===== src/rtl/ccc_csr_writeback.sv =====
`default_nettype none
// ============================================================================
// ccc_csr_writeback: commits CCC-driven dynamic address updates to the CSR
// block via req/ack and holds the GETMWL/GETMRL/GETIBIL limits.
// Revision: 1.0
// ============================================================================
module ccc_csr_writeback #(
  parameter logic [15:0] DefMwl  = 16'd256,
  parameter logic [15:0] DefMrl  = 16'd256,
  parameter logic [7:0]  DefIbil = 8'd255,
  parameter logic [15:0] MinLen  = 16'd8
) (
  input  logic        clk_i,
  input  logic        rst_i,
  input  logic        rstdaa_i,
  input  logic        setdasa_i,
  input  logic        setnewda_i,
  input  logic [6:0]  addr_i,
  input  logic        virt_i,
  input  logic        dyn_valid_i,
  input  logic        virt_dyn_valid_i,
  input  logic        sw_busy_i,
  input  logic        set_mwl_i,
  input  logic [15:0] mwl_i,
  input  logic        set_mrl_i,
  input  logic [15:0] mrl_i,
  input  logic        set_ibil_i,
  input  logic [7:0]  ibil_i,
  output logic        csr_req_o,
  input  logic        csr_ack_i,
  output logic        csr_virt_o,
  output logic [6:0]  csr_addr_o,
  output logic        csr_addr_valid_o,
  output logic [15:0] get_mwl_o,
  output logic [15:0] get_mrl_o,
  output logic [7:0]  get_ibil_o,
  output logic        evt_o,
  output logic [1:0]  evt_code_o
);

  typedef enum logic [1:0] {
    S_IDLE   = 2'd0,
    S_REQ    = 2'd1,
    S_NOTIFY = 2'd2
  } state_t;

  localparam logic [1:0] C_CODE_RSTDAA = 2'd0;
  localparam logic [1:0] C_CODE_DASA   = 2'd1;
  localparam logic [1:0] C_CODE_NEWDA  = 2'd2;

  state_t r_state;
  state_t w_state_nxt;

  logic       r_p_pend, r_p_valid;
  logic [6:0] r_p_addr;
  logic [1:0] r_p_code;
  logic       r_v_pend, r_v_valid;
  logic [6:0] r_v_addr;
  logic [1:0] r_v_code;
  logic [1:0] r_code;

  logic       w_tgt_valid;
  logic       w_dasa_ok, w_newda_ok;
  logic       w_p_hit, w_v_hit;
  logic       w_ev_valid;
  logic [6:0] w_ev_addr;
  logic [1:0] w_ev_code;
  logic       w_launch, w_serve_p, w_serve_v;

  // Filtering uses the target's valid bit as seen in the arrival cycle.
  always_comb begin
    w_tgt_valid = virt_i ? virt_dyn_valid_i : dyn_valid_i;
    w_dasa_ok   = setdasa_i && !w_tgt_valid;
    w_newda_ok  = setnewda_i && w_tgt_valid;
    w_ev_valid  = 1'b1;
    w_ev_addr   = addr_i;
    w_ev_code   = w_newda_ok ? C_CODE_NEWDA : C_CODE_DASA;
    if (rstdaa_i) begin
      w_ev_valid = 1'b0;
      w_ev_addr  = 7'd0;
      w_ev_code  = C_CODE_RSTDAA;
    end
    w_p_hit = rstdaa_i || ((w_dasa_ok || w_newda_ok) && !virt_i);
    w_v_hit = rstdaa_i || ((w_dasa_ok || w_newda_ok) && virt_i);
  end

  always_comb begin
    w_state_nxt = r_state;
    w_launch    = 1'b0;
    case (r_state)
      S_IDLE: begin
        if ((r_p_pend || r_v_pend) && !sw_busy_i) begin
          w_launch    = 1'b1;
          w_state_nxt = S_REQ;
        end
      end
      S_REQ:    if (csr_ack_i) w_state_nxt = S_NOTIFY;
      S_NOTIFY: w_state_nxt = S_IDLE;
      default:  w_state_nxt = S_IDLE;
    endcase
    w_serve_p = w_launch && r_p_pend;
    w_serve_v = w_launch && !r_p_pend;
  end

  always_ff @(posedge clk_i) begin
    if (rst_i) r_state <= S_IDLE;
    else       r_state <= w_state_nxt;
  end

  // A hit in the same cycle as a launch re-arms the slot rather than clearing it.
  always_ff @(posedge clk_i) begin
    if (rst_i) begin
      r_p_pend <= 1'b0; r_p_valid <= 1'b0; r_p_addr <= 7'd0; r_p_code <= 2'd0;
      r_v_pend <= 1'b0; r_v_valid <= 1'b0; r_v_addr <= 7'd0; r_v_code <= 2'd0;
    end else begin
      if (w_p_hit) begin
        r_p_pend  <= 1'b1;
        r_p_valid <= w_ev_valid;
        r_p_addr  <= w_ev_addr;
        r_p_code  <= w_ev_code;
      end else if (w_serve_p) begin
        r_p_pend  <= 1'b0;
      end
      if (w_v_hit) begin
        r_v_pend  <= 1'b1;
        r_v_valid <= w_ev_valid;
        r_v_addr  <= w_ev_addr;
        r_v_code  <= w_ev_code;
      end else if (w_serve_v) begin
        r_v_pend  <= 1'b0;
      end
    end
  end

  always_ff @(posedge clk_i) begin
    if (rst_i) begin
      csr_virt_o       <= 1'b0;
      csr_addr_o       <= 7'd0;
      csr_addr_valid_o <= 1'b0;
      r_code           <= 2'd0;
    end else if (w_serve_p) begin
      csr_virt_o       <= 1'b0;
      csr_addr_o       <= r_p_addr;
      csr_addr_valid_o <= r_p_valid;
      r_code           <= r_p_code;
    end else if (w_serve_v) begin
      csr_virt_o       <= 1'b1;
      csr_addr_o       <= r_v_addr;
      csr_addr_valid_o <= r_v_valid;
      r_code           <= r_v_code;
    end
  end

  always_ff @(posedge clk_i) begin
    if (rst_i) begin
      get_mwl_o  <= DefMwl;
      get_mrl_o  <= DefMrl;
      get_ibil_o <= DefIbil;
    end else begin
      if (set_mwl_i)  get_mwl_o  <= (mwl_i < MinLen) ? MinLen : mwl_i;
      if (set_mrl_i)  get_mrl_o  <= (mrl_i < MinLen) ? MinLen : mrl_i;
      if (set_ibil_i) get_ibil_o <= ibil_i;
    end
  end

  assign csr_req_o  = (r_state == S_REQ);
  assign evt_o      = (r_state == S_NOTIFY);
  assign evt_code_o = (r_state == S_NOTIFY) ? r_code : 2'd0;

endmodule
`default_nettype wire


===== config.mk =====
export PLATFORM = asap7
export DESIGN_NAME = ccc_csr_writeback
export DESIGN_NICKNAME = d
export VERILOG_FILES = /design/src/rtl/ccc_csr_writeback.sv
export SDC_FILE = /design/constraint.sdc
export NUM_CORES = 1
export LEC_CHECK = 0
export ABC_AREA = 1
export BUFFER_PORTS_ARGS = -buffer_cell BUFx4_ASAP7_75t_R
export CORE_UTILIZATION = 41
export CORNER = WC
export CTS_BUF_LIST = BUFx8_ASAP7_75t_R
export DETAILED_ROUTE_END_ITERATION = 16
export GPL_TIMING_DRIVEN = 1
export PLACE_DENSITY = 0.66
export SYNTH_ARGS = -nofsm -noshare
export SYNTH_HDL_FRONTEND = slang
export SYNTH_SLANG_ARGS = --single-unit

===== constraint.sdc =====
# times in ps, capacitances in fF
create_clock -name clk_i -period 780 [get_ports clk_i]
set_clock_uncertainty 5 [all_clocks]
set_input_delay 156 -clock clk_i [delete_from_list [all_inputs] [get_ports clk_i]]
set_output_delay 156 -clock clk_i [all_outputs]
set_load 3 [all_outputs]

==> reports/qor.yml, run 1 <==
grt-busiest-layer: "M2"
worst_slack_ps: 302
wire_length_of_the_first_global_routing_pass_um: 1720
grt.total_usage: 0.0762
synth-async-reset-ratio: 0
hold_start: "get_ibil_o[1]"
dieWidth_um: 13.4
place_ws_ps: 226
clk_root_buffer_cell: "BUFx8_ASAP7_75t_R"
critPathArrivalTime_ps: 535
status: "finished, final reports clean"
place_inst: 587
cell_count_after_synthesis: 415
timing.final.crit_share: 0.613
post_cts_sizing_count: 0
totalWireLength_um: 1050
layoutNonFillerInstCount: 603
cts_hold_repair.buffers: 0
antenna_violating_nets_remaining: 0
synth_fa_ha_area_frac: 0
ys_top_cells_by_count: "83 x INVx1_ASAP7_75t_R, 75 x DFFHQNx1_ASAP7_75t_R, 50 x AOI21x1_ASAP7_75t_R"
netlist-cell-type-count: 23
groute.layer.m4.usage: 0.0365
clk-insertion-delay-late_ps: 76
total_of_flip_flops_plus_latches_after_synthesis: 75
dominant_cells_by_area_after_synthesis: "DFFHQNx1_ASAP7_75t_R 41%, AOI21x1_ASAP7_75t_R 11%, OA21x2_ASAP7_75t_R 9.1%, INVx1_ASAP7_75t_R 6.9%, NAND3x1_ASAP7_75t_R 6.1%"
cts_htree_levels: 3
grt.m3_usage: 0.130
vias: 3689
leakage_nw: 827
mapped_nets: 475
dp_hpwl_um: 799
die_y_um: 13.4
post_synth_xor_area_fraction: 0
coreArea_sq_um: 125
synth_compound_area_frac: 0.285
synthFlopType: "DFFHQNx1_ASAP7_75t_R"
main_combinational_cell_family_by_area_after_synthesis: "compound AO/OA/AOI/OAI gates"
cts_setup_buffers: 0
grtUsagem2: 0.175
clkSlewWorstSetupHoldPaths_ps: 22
numPortBuffers: 112
tightest_slew_ps: 281
crit_path_max_fanout: 11
gp_congestion: 0.531
synthesis.area_sq_um: 52.8
first_global_vias: 3675
boundaryPins: 113
report.final.slew_viol_count: 0
worstSetupPathType: "in2reg"
r2r_start: "r_state[0]"
seq_area_frac_synth: 0.414
floorplan.die_area_sq_um: 178
nNetsFinal: 576
area_growth_pct: 27.1
post_route_cells_drive_above_1_share: 0.374
average_wire_per_cell_in_the_routed_design_um: 1.75
clock-sinks: 75
n_fill_cell: 667
yosys.area.top_type: "DFFHQNx1_ASAP7_75t_R"
grt_setup_unrepaired: "false"
timing.reg2reg.setup_slack_ps: 342
design_power_total_mw: 0.209
min_period_ps: 478
netlist.area_leader.share: 0.414
drt-pass1-iter-count: 3
achievable-frequency_ghz: 2.09
startpoint_type: "input pin"
worst_setup_path_end_kind: "register"
worst_slew_margin_rel: 0.121
final-setup-viol-count: 0
detailedRoute.firstIterationViolations: 45
grt_max_degree: 29
yosys.cell_count.top_type: "INVx1_ASAP7_75t_R"
cts_made_buffers: 9
hold_viol: 0
critPathLaunch: "virt_i"
globalRoute.totalOverflow: 0
remaining_drc_errors: 0
yosys_warnings: 1
power_density_nw_per_um2: 3120
fp-row-count: 41
vdd_ir_drop_max_mv: 1.94
finalSetupTns_ps: 0
worst-endpoint-required_ps: 837
diodes: 0
vias_per_cell: 6.12
max-clock-path-buffers: 2
synth.avg_cell_area_sq_um: 0.127
maxCapViolCount: 0
initial_core_utilization: 0.423
worstHoldPathType: "reg2reg"
cts_tree: "done"
synth-simple-area-share: 0.194
layout by cell type, fill, tap and decap left out, types with 10 or more instances in the layout:
cell type,n
OAI21x1_ASAP7_75t_R,18
NAND3x1_ASAP7_75t_R,20
OA21x2_ASAP7_75t_R,47
NAND2x1_ASAP7_75t_R,36
BUFx4_ASAP7_75t_R,112
NOR2x1_ASAP7_75t_R,19
DFFHQNx1_ASAP7_75t_R,75
INVx1_ASAP7_75t_R,82
AOI22x1_ASAP7_75t_R,10
BUFx8_ASAP7_75t_R,11
AOI21x1_ASAP7_75t_R,50
layer usage:
metal  routed length, um  part of all wire
M2                   435              0.41
M3                   458              0.43
M6                     0                 0
M5                    62             0.059
M7                     0                 0
M4                    96             0.091
where the power goes:
part / internal, mW / leakage, nW / switching, mW
registers: 0.0947 / 209 / 0.00196
logic: 0.0193 / 578 / 0.0219
clock network: 0.0388 / 40.5 / 0.0317
worst max-delay path: stages:
cell and delay, ps:
BUFx4_ASAP7_75t_R 39, INVx4_ASAP7_75t_R 20, NAND2x2_ASAP7_75t_R 17, AOI21x1_ASAP7_75t_R 28, OAI21x1_ASAP7_75t_R 122, INVx2_ASAP7_75t_R 87
NAND2x1_ASAP7_75t_R 40, AOI21x1_ASAP7_75t_R 21
logic make-up after synthesis:
logic type / Yosys count
AOI/OAI and AO/OA: 134
buffers and inverters: 109
DFF: 75
and+or+nand+nor: 97
metrics by stage:
stage,cell area [sq um],utilization,hold WS (ps)
2_1_floorplan,52.8,-,69.4
3_3_place_gp,64.9,0.520,71.1
3_5_place_dp,64.9,0.520,71.9
4_1_cts,67.2,0.538,72.5
5_1_grt,67.2,0.538,75.1
6_report,67.2,0.538,71.5
registers in the layout, summed over array words and instances (netlist names), 2 cells and up:
| name | flops |
|---|---|
| csr_addr_o | 7 |
| get_ibil_o | 8 |
| get_mrl_o | 16 |
| get_mwl_o | 16 |
| r_code | 2 |
| r_p_addr | 7 |
| r_p_code | 2 |
| r_state | 2 |
| r_v_addr | 7 |
| r_v_code | 2 |
path summary, 6_finish.rpt:
kind                                 endpoint  cells after the start
worst max-delay path              r_p_addr[6]                      8
worst min-delay path            get_ibil_o[1]                      1
worst max register to register  csr_addr_o[4]                      5
worst min register to register  get_ibil_o[1]                      1
cell type report:
class                   instances  area [sq um]  area share
clock buffers                  11          1.92      0.0287
clock inverters                 5         0.321     0.00478
inverters                      86          3.85      0.0573
multi-input cells             231          25.3       0.377
flip-flops and latches         75          21.9       0.326
well taps                      82          2.39      0.0356
repair buffers                113          11.5       0.171
Note: power is estimated with default switching activity, not from simulation.
==> run 2: changes to the inputs <==
- clock period: 780 -> 495 ps (I/O delays scaled with it)
==> run 2 against run 1 <==
  * Global-route usage shrank 0.29 points
  * Clock power is 46% higher
  * Cell count is 0.66% higher
  * Largest power group unchanged
  * Die area unchanged
  * Count of clock-buffer cells in the layout decreased by 1
  * Hold slack worse by 16 ps
==> reports/qor.yml, run 2 (same netlist as run 1, synthesis figures left out) <==
status: "finished, final reports clean"
post_route_cells_drive_above_1_share: 0.375  # +0.000958
max-clock-path-buffers: 2  # unchanged
timing.final.crit_share: 0.787
worstSetupPathType: "reg2out"
coreArea_sq_um: 125  # unchanged
worst-endpoint-required_ps: 391  # -446 ps
grt.total_usage: 0.0733  # -0.00289
antenna_violating_nets_remaining: 0  # unchanged
average_wire_per_cell_in_the_routed_design_um: 1.68  # -3.7%
floorplan.die_area_sq_um: 178  # unchanged
globalRoute.totalOverflow: 0  # unchanged
report.final.slew_viol_count: 0  # unchanged
die_y_um: 13.4  # unchanged
post_cts_sizing_count: 0  # unchanged
nNetsFinal: 581  # +0.87%
numPortBuffers: 112  # unchanged
p_int_mw: 0.236  # +54%
leakage_nw: 832  # +0.52%
achievable-frequency_ghz: 2.57
initial_core_utilization: 0.423  # unchanged
largest_registers: "get_mrl_o (16), get_mwl_o (16), get_ibil_o (8)"
p_sw_mw: 0.0854  # +54%
clk-insertion-delay-late_ps: 75  # about the same
place_ws_ps: 77.8  # -148 ps
endpoint_of_the_worst_slack_reg_to_reg_timing_path: "r_v_pend"
first_global_vias: 3660  # -0.41%
m2Wirelength_um: 414  # -4.8%
number_of_cells_on_the_worst_reg_to_reg_path: 5  # unchanged
timing.reg2reg.setup_slack_ps: 118  # -224 ps
power_density_nw_per_um2: 4770  # +53%
hold_start: "mrl_i[1]"
clk_root_buffer_cell: "BUFx8_ASAP7_75t_R"
worst_setup_path_end_kind: "output port"
finalHoldWorstSlack_ps: 56.0  # -15.5 ps
worstHoldPathType: "in2reg"
cts_tree: "done"
part_of_the_total_power_dissipated_in_the_clock_network: 0.320  # -0.017
wire_length_of_the_first_global_routing_pass_um: 1670  # -2.9%
startpoint_type: "register"
route.m3.wl_um: 434  # -5.2%
crit_path_max_fanout: 3  # -8
cts_htree_levels: 3  # unchanged
min_period_ps: 389
design_power_total_mw: 0.322  # +54%
hold_viol: 0  # unchanged
final_common_cell: "BUFx4_ASAP7_75t_R"
dieWidth_um: 13.4  # unchanged
final-setup-viol-count: 0  # unchanged
worst_slew_margin_rel: 0.285  # +0.163
finalSetupTns_ps: 0  # unchanged
remaining_drc_errors: 0  # unchanged
fp-row-count: 41  # unchanged
r2r_start: "r_state[0]"
dp_hpwl_um: 775  # -3.0%
cts_setup_buffers: 0  # unchanged
cts_hold_repair.buffers: 0  # unchanged
totalWireLength_um: 1020  # -3.0%
combinationalPowerShare: 0.206  # +0.006
sw_frac_of_total: 0.265  # about the same
routed-wl-m4_um: 99  # +3.1%
most_frequent_cells_in_the_layout: "112 x BUFx4_ASAP7_75t_R, 84 x INVx1_ASAP7_75t_R, 75 x DFFHQNx1_ASAP7_75t_R, 50 x AOI21x1_ASAP7_75t_R, 47 x OA21x2_ASAP7_75t_R"
gp_congestion: 0.523  # -1.4%
whs_path_depth: 3  # +2
detailedRoute.firstIterationViolations: 24  # -47%
vias_per_cell: 6.01  # -1.7%
grt_setup_unrepaired: "false"
drt-pass1-iter-count: 3  # unchanged
vias: 3649  # -1.1%
worst_slack_ps: 106  # -196 ps
cts_made_buffers: 9  # unchanged
critPathArrivalTime_ps: 285  # -250 ps
boundaryPins: 113  # unchanged
tightest_slew_ps: 229  # -52.3 ps
vdd_ir_drop_max_mv: 3.02  # +56%
clock-sinks: 75  # unchanged
clkSlewWorstSetupHoldPaths_ps: 23  # about the same
hold-path-endpoint: "get_mrl_o[1]"
seq_power_share: 0.474  # +0.011
maxCapViolCount: 0  # unchanged
diodes: 0  # unchanged
grt_max_degree: 51  # +76%
area_growth_pct: 27.6
run 2: cell types whose count changed in the layout (fill, tap and decap cells not counted), sizes merged:
cell and change:
BUF +4
run 2: power groups by stage:
stage	registers, mW	logic (mW)	clock network (mW)
after global routing	0.153	0.0696	0.110
final	0.153	0.0663	0.103
after CTS	0.153	0.0668	0.105
after floorplan	0.157	0.0425	0
after global placement	0.157	0.0663	0
after detailed placement	0.157	0.0666	0
run 2: routing by layer:
layer | part of all wire | track usage | up-vias
M1 | - | - | 1523
M2 | 0.41 | 0.156 | 1856
M3 | 0.42 | 0.131 | 186
M4 | 0.097 | 0.0389 | 82
M5 | 0.071 | 0.0385 | 2
M6 | 0 | 0 | 0
M7 | 0 | 0 | -
run 2: area by class of cell:
| type | instances | area (sq um) |
|---|---|---|
| clock buffer | 10 | 1.75 |
| clock inverter | 5 | 0.262 |
| fill | 695 | 57.5 |
| inverter | 86 | 3.85 |
| multi-input combinational | 231 | 25.3 |
| sequential | 75 | 21.9 |
| tap | 82 | 2.39 |
| timing repair buffer | 118 | 12.0 |
run 2: worst max path at each step:
stage / startpoint / end / slack (ps) / cells past startpoint
6_report: r_state[1] / csr_req_o / 106 / 3
5_1_grt: r_state[1] / csr_req_o / 90 / 3
4_1_cts: r_state[1] / csr_req_o / 102 / 3
3_5_place_dp: virt_i / r_p_valid / 78 / 7
3_3_place_gp: virt_i / r_p_valid / 88 / 7
2_1_floorplan: r_state[0] / csr_addr_o[1] / 171 / 6
run 2: stage by stage:
stage | instances | area (sq um) | utilization
global route | 607 | 67.4 | 0.540
global placement | 592 | 65.4 | 0.524
finish | 607 | 67.4 | 0.540
floorplan | 415 | 52.8 | -
CTS | 607 | 67.4 | 0.540
detailed placement | 592 | 65.4 | 0.524
run 2: worst max-delay path, cell delays in order (launching register included):
cell and delay, ps:
DFFHQNx1_ASAP7_75t_R 89, INVx1_ASAP7_75t_R 34, NOR2x1_ASAP7_75t_R 33, BUFx4_ASAP7_75t_R 54
==> run 3: changes to the inputs <==
- ABC_AREA: 1 -> 0
- PLACE_DENSITY: 0.66 -> 0.69
- clock period: 495 -> 319 ps (I/O delays scaled with it)
==> run 3 against run 2 <==
  * Flip-flop and latch count did not move
  * Largest cell class is now registers
  * First-iteration DRC count rose to 3.1 times the previous value
  * The flow now finishes with violations (setup timing)
  * Global-route usage fell by 0.093 points
==> reports/qor.yml, run 3 <==
grt_max_degree: 35  # -31%
crit_path_max_fanout: 3  # unchanged
largest_registers: "get_mrl_o (16), get_mwl_o (16), get_ibil_o (8)"
initial_core_utilization: 0.424  # +0.000974
leakage_nw: 836  # +0.52%
m2Wirelength_um: 364  # -12%
final_design_area_no_fill_sq_um: 63.7  # -5.5%
nNetsFinal: 559  # -3.8%
seq_area_frac_synth: 0.434  # +0.0197
yosys.area.top_type: "DFFHQNx1_ASAP7_75t_R"
total_of_flip_flops_plus_latches_after_synthesis: 75  # unchanged
n_fill_cell: 625  # -10%
ys_top_cells_by_count: "78 x INVx1_ASAP7_75t_R, 75 x DFFHQNx1_ASAP7_75t_R, 58 x BUFx2_ASAP7_75t_R"
post_route_cells_drive_above_1_share: 0.449  # +0.0739
number_of_buffers_and_inverters_on_the_critical_path: 2  # unchanged
status: "complete, but fails checks"
failed_checks: "setup timing"
r2r_start: "r_p_pend"
worst_setup_path_end_kind: "output port"
mapped_nets: 478  # +0.63%
critPathArrivalTime_ps: 270  # -15 ps
final_common_cell: "BUFx4_ASAP7_75t_R"
layoutNonFillerInstCount: 581  # -4.3%
worstSetupPathType: "reg2out"
die_y_um: 13.1  # -2.0%
timing.reg2reg.setup_slack_ps: 13  # -104 ps
clk_root_buffer_cell: "BUFx8_ASAP7_75t_R"
most_frequent_cells_in_the_layout: "108 x BUFx4_ASAP7_75t_R, 77 x INVx1_ASAP7_75t_R, 75 x DFFHQNx1_ASAP7_75t_R, 36 x OA211x2_ASAP7_75t_R, 35 x NAND2x1_ASAP7_75t_R"
final-setup-viol-count: 4  # +4
cts_hold_repair.buffers: 0  # unchanged
clock-sinks: 75  # unchanged
critical-path-max-stage-delay_ps: 82  # -8 ps
numPortBuffers: 112  # unchanged
synthFlopType: "DFFHQNx1_ASAP7_75t_R"
worst_slack_ps: -19.7  # -125 ps
synth-async-reset-ratio: 0  # unchanged
vdd_ir_drop_max_mv: 4.54  # +50%
netlist.area_leader.share: 0.434  # +0.0197
gp_congestion: 0.523  # about the same
power_density_nw_per_um2: 7680  # +61%
floorplan.die_area_sq_um: 171  # -3.9%
endpoint_of_the_worst_slack_reg_to_reg_timing_path: "csr_addr_o[5]"
totalWireLength_um: 975  # -4.6%
area_growth_pct: 26.3
worstHoldPathType: "in2reg"
route.m3.wl_um: 446  # +2.8%
yosys.cell_count.top_type: "INVx1_ASAP7_75t_R"
grt.total_usage: 0.0724  # -0.000934
worst-endpoint-required_ps: 250  # -141 ps
report.final.slew_viol_count: 0  # unchanged
ff_latch_area_sq_um: 21.9  # unchanged
finalHoldWorstSlack_ps: 15.1  # -40.9 ps
crit_path_end: "evt_code_o[0]"
netlist-cell-type-count: 22  # -4.3%
timing.final.crit_share: 1.06
place_inst: 568  # -4.1%
clkSlewWorstSetupHoldPaths_ps: 22  # about the same
startpoint_type: "register"
cts_tree: "done"
antenna_violating_nets_remaining: 0  # unchanged
average_wire_per_cell_in_the_routed_design_um: 1.68  # -0.33%
hold_viol: 0  # unchanged
cts_made_buffers: 9  # unchanged
vias: 3602  # -1.3%
drt-pass1-iter-count: 4  # +1
first_global_vias: 3561  # -2.7%
dominant_cells_by_area_after_synthesis: "DFFHQNx1_ASAP7_75t_R 43%, BUFx2_ASAP7_75t_R 8.4%, OA211x2_ASAP7_75t_R 8.3%, INVx1_ASAP7_75t_R 6.8%, NAND2x1_ASAP7_75t_R 6.2%"
fp-row-count: 40  # -2.4%
timing.critical_path.max_delay_family: "flip-flops"
yosys_warnings: 1  # unchanged
worst_slew_margin_rel: 0.546  # +0.261
multi_input_comb_area_sq_um: 20.4  # -19%
design_power_total_mw: 0.489  # +52%
globalRoute.totalOverflow: 0  # unchanged
min_period_ps: 339
timing.critical_path.cells: "BUFx3, NAND2x2, NOR2x1, BUFx6f"
detailedRoute.firstIterationViolations: 74  # +210%
dieWidth_um: 13.1  # -2.0%
dp_hpwl_um: 771  # -0.48%
cell_count_after_synthesis: 418  # +0.72%
timing.critical_path.depth: 4  # +1
vias_per_cell: 6.20  # +3.1%
number_of_cells_on_the_worst_reg_to_reg_path: 5  # unchanged
diodes: 0  # unchanged
achievable-frequency_ghz: 2.95
postPlaceCellArea_sq_um: 61.4  # -6.1%
boundaryPins: 113  # unchanged
place_ws_ps: -30.8  # -109 ps
coreArea_sq_um: 119  # -4.8%
maxCapViolCount: 0  # unchanged
cts_htree_levels: 3  # unchanged
tightest_slew_ps: 145  # -83.6 ps
critical_path.slowest_cell: "DFFHQNx1_ASAP7_75t_R"
wire_length_of_the_first_global_routing_pass_um: 1580  # -5.3%
max-clock-path-buffers: 2  # unchanged
synthesis.area_sq_um: 50.4  # -4.6%
synth.avg_cell_area_sq_um: 0.121  # -5.2%
routed-wl-m4_um: 102  # +3.0%
grt_setup_unrepaired: "true"
max_layer_used: "M5"
remaining_drc_errors: 0  # unchanged
critPathLaunch: "r_state[0]"
clk-insertion-delay-late_ps: 76  # about the same
## run 3: cell count changes after synthesis, moves of 16 or more
cell	delta
BUFx2_ASAP7_75t_R	+38
OA21x2_ASAP7_75t_R	-38
OAI21x1_ASAP7_75t_R	-16
NAND3x1_ASAP7_75t_R	-20
AOI21x1_ASAP7_75t_R	-41
OA211x2_ASAP7_75t_R	+36
## run 3: layer usage
layer | GRT usage | up-vias
M7 | 0 | -
M6 | 0 | 0
M5 | 0.0386 | 0
M4 | 0.0296 | 69
M3 | 0.139 | 195
M2 | 0.150 | 1854
M1 | - | 1484
## run 3: cell type report
| class | instances | area share |
|---|---|---|
| Clock buffer | 10 | 0.0275 |
| Tap cell | 80 | 0.0366 |
| Multi-Input combinational cell | 200 | 0.321 |
| Timing Repair Buffer | 135 | 0.215 |
| Inverter | 78 | 0.0538 |
| Clock inverter | 3 | 0.00320 |
| Sequential cell | 75 | 0.343 |
## run 3: report_power, final
part           leakage, nW  switching (mW)  internal, mW
logic                  591          0.0413        0.0501
clock network         35.8          0.0730        0.0855
registers              209         0.00668         0.232
total                  836           0.121         0.367
## run 3: kinds of logic after synthesis
| kind of cell | synth area share |
|---|---|
| and+or+nand+nor | 0.187 |
| buffers and inverters | 0.164 |
| DFF | 0.434 |
| AOI/OAI and AO/OA | 0.216 |
## run 3: what timing repair did
action,in CTS,in global routing
endpoints found under the setup margin,4,4
endpoints found under the hold margin,0,0
gates resized for setup,12,0
setup buffers,1,0
pin swaps,1,1
## run 3: worst min path at each step
stage	from	endpoint	slack, ps	cells after the start
2_1_floorplan	csr_ack_i	r_state[1]	62	1
3_3_place_gp	r_v_valid	r_v_valid	76	1
3_5_place_dp	r_v_valid	r_v_valid	78	1
4_1_cts	rst_i	r_code[0]	12	2
5_1_grt	rst_i	r_code[0]	11	2
6_report	rst_i	r_code[0]	15	2
## run 3: stage by stage
| step | setup TNS, ps | utilization |
|---|---|---|
| floorplan | -23.2 | - |
| global placement | -187 | 0.516 |
| detailed placement | -208 | 0.516 |
| CTS | -72.0 | 0.535 |
| global route | -112 | 0.535 |
| finish | -58.5 | 0.535 |
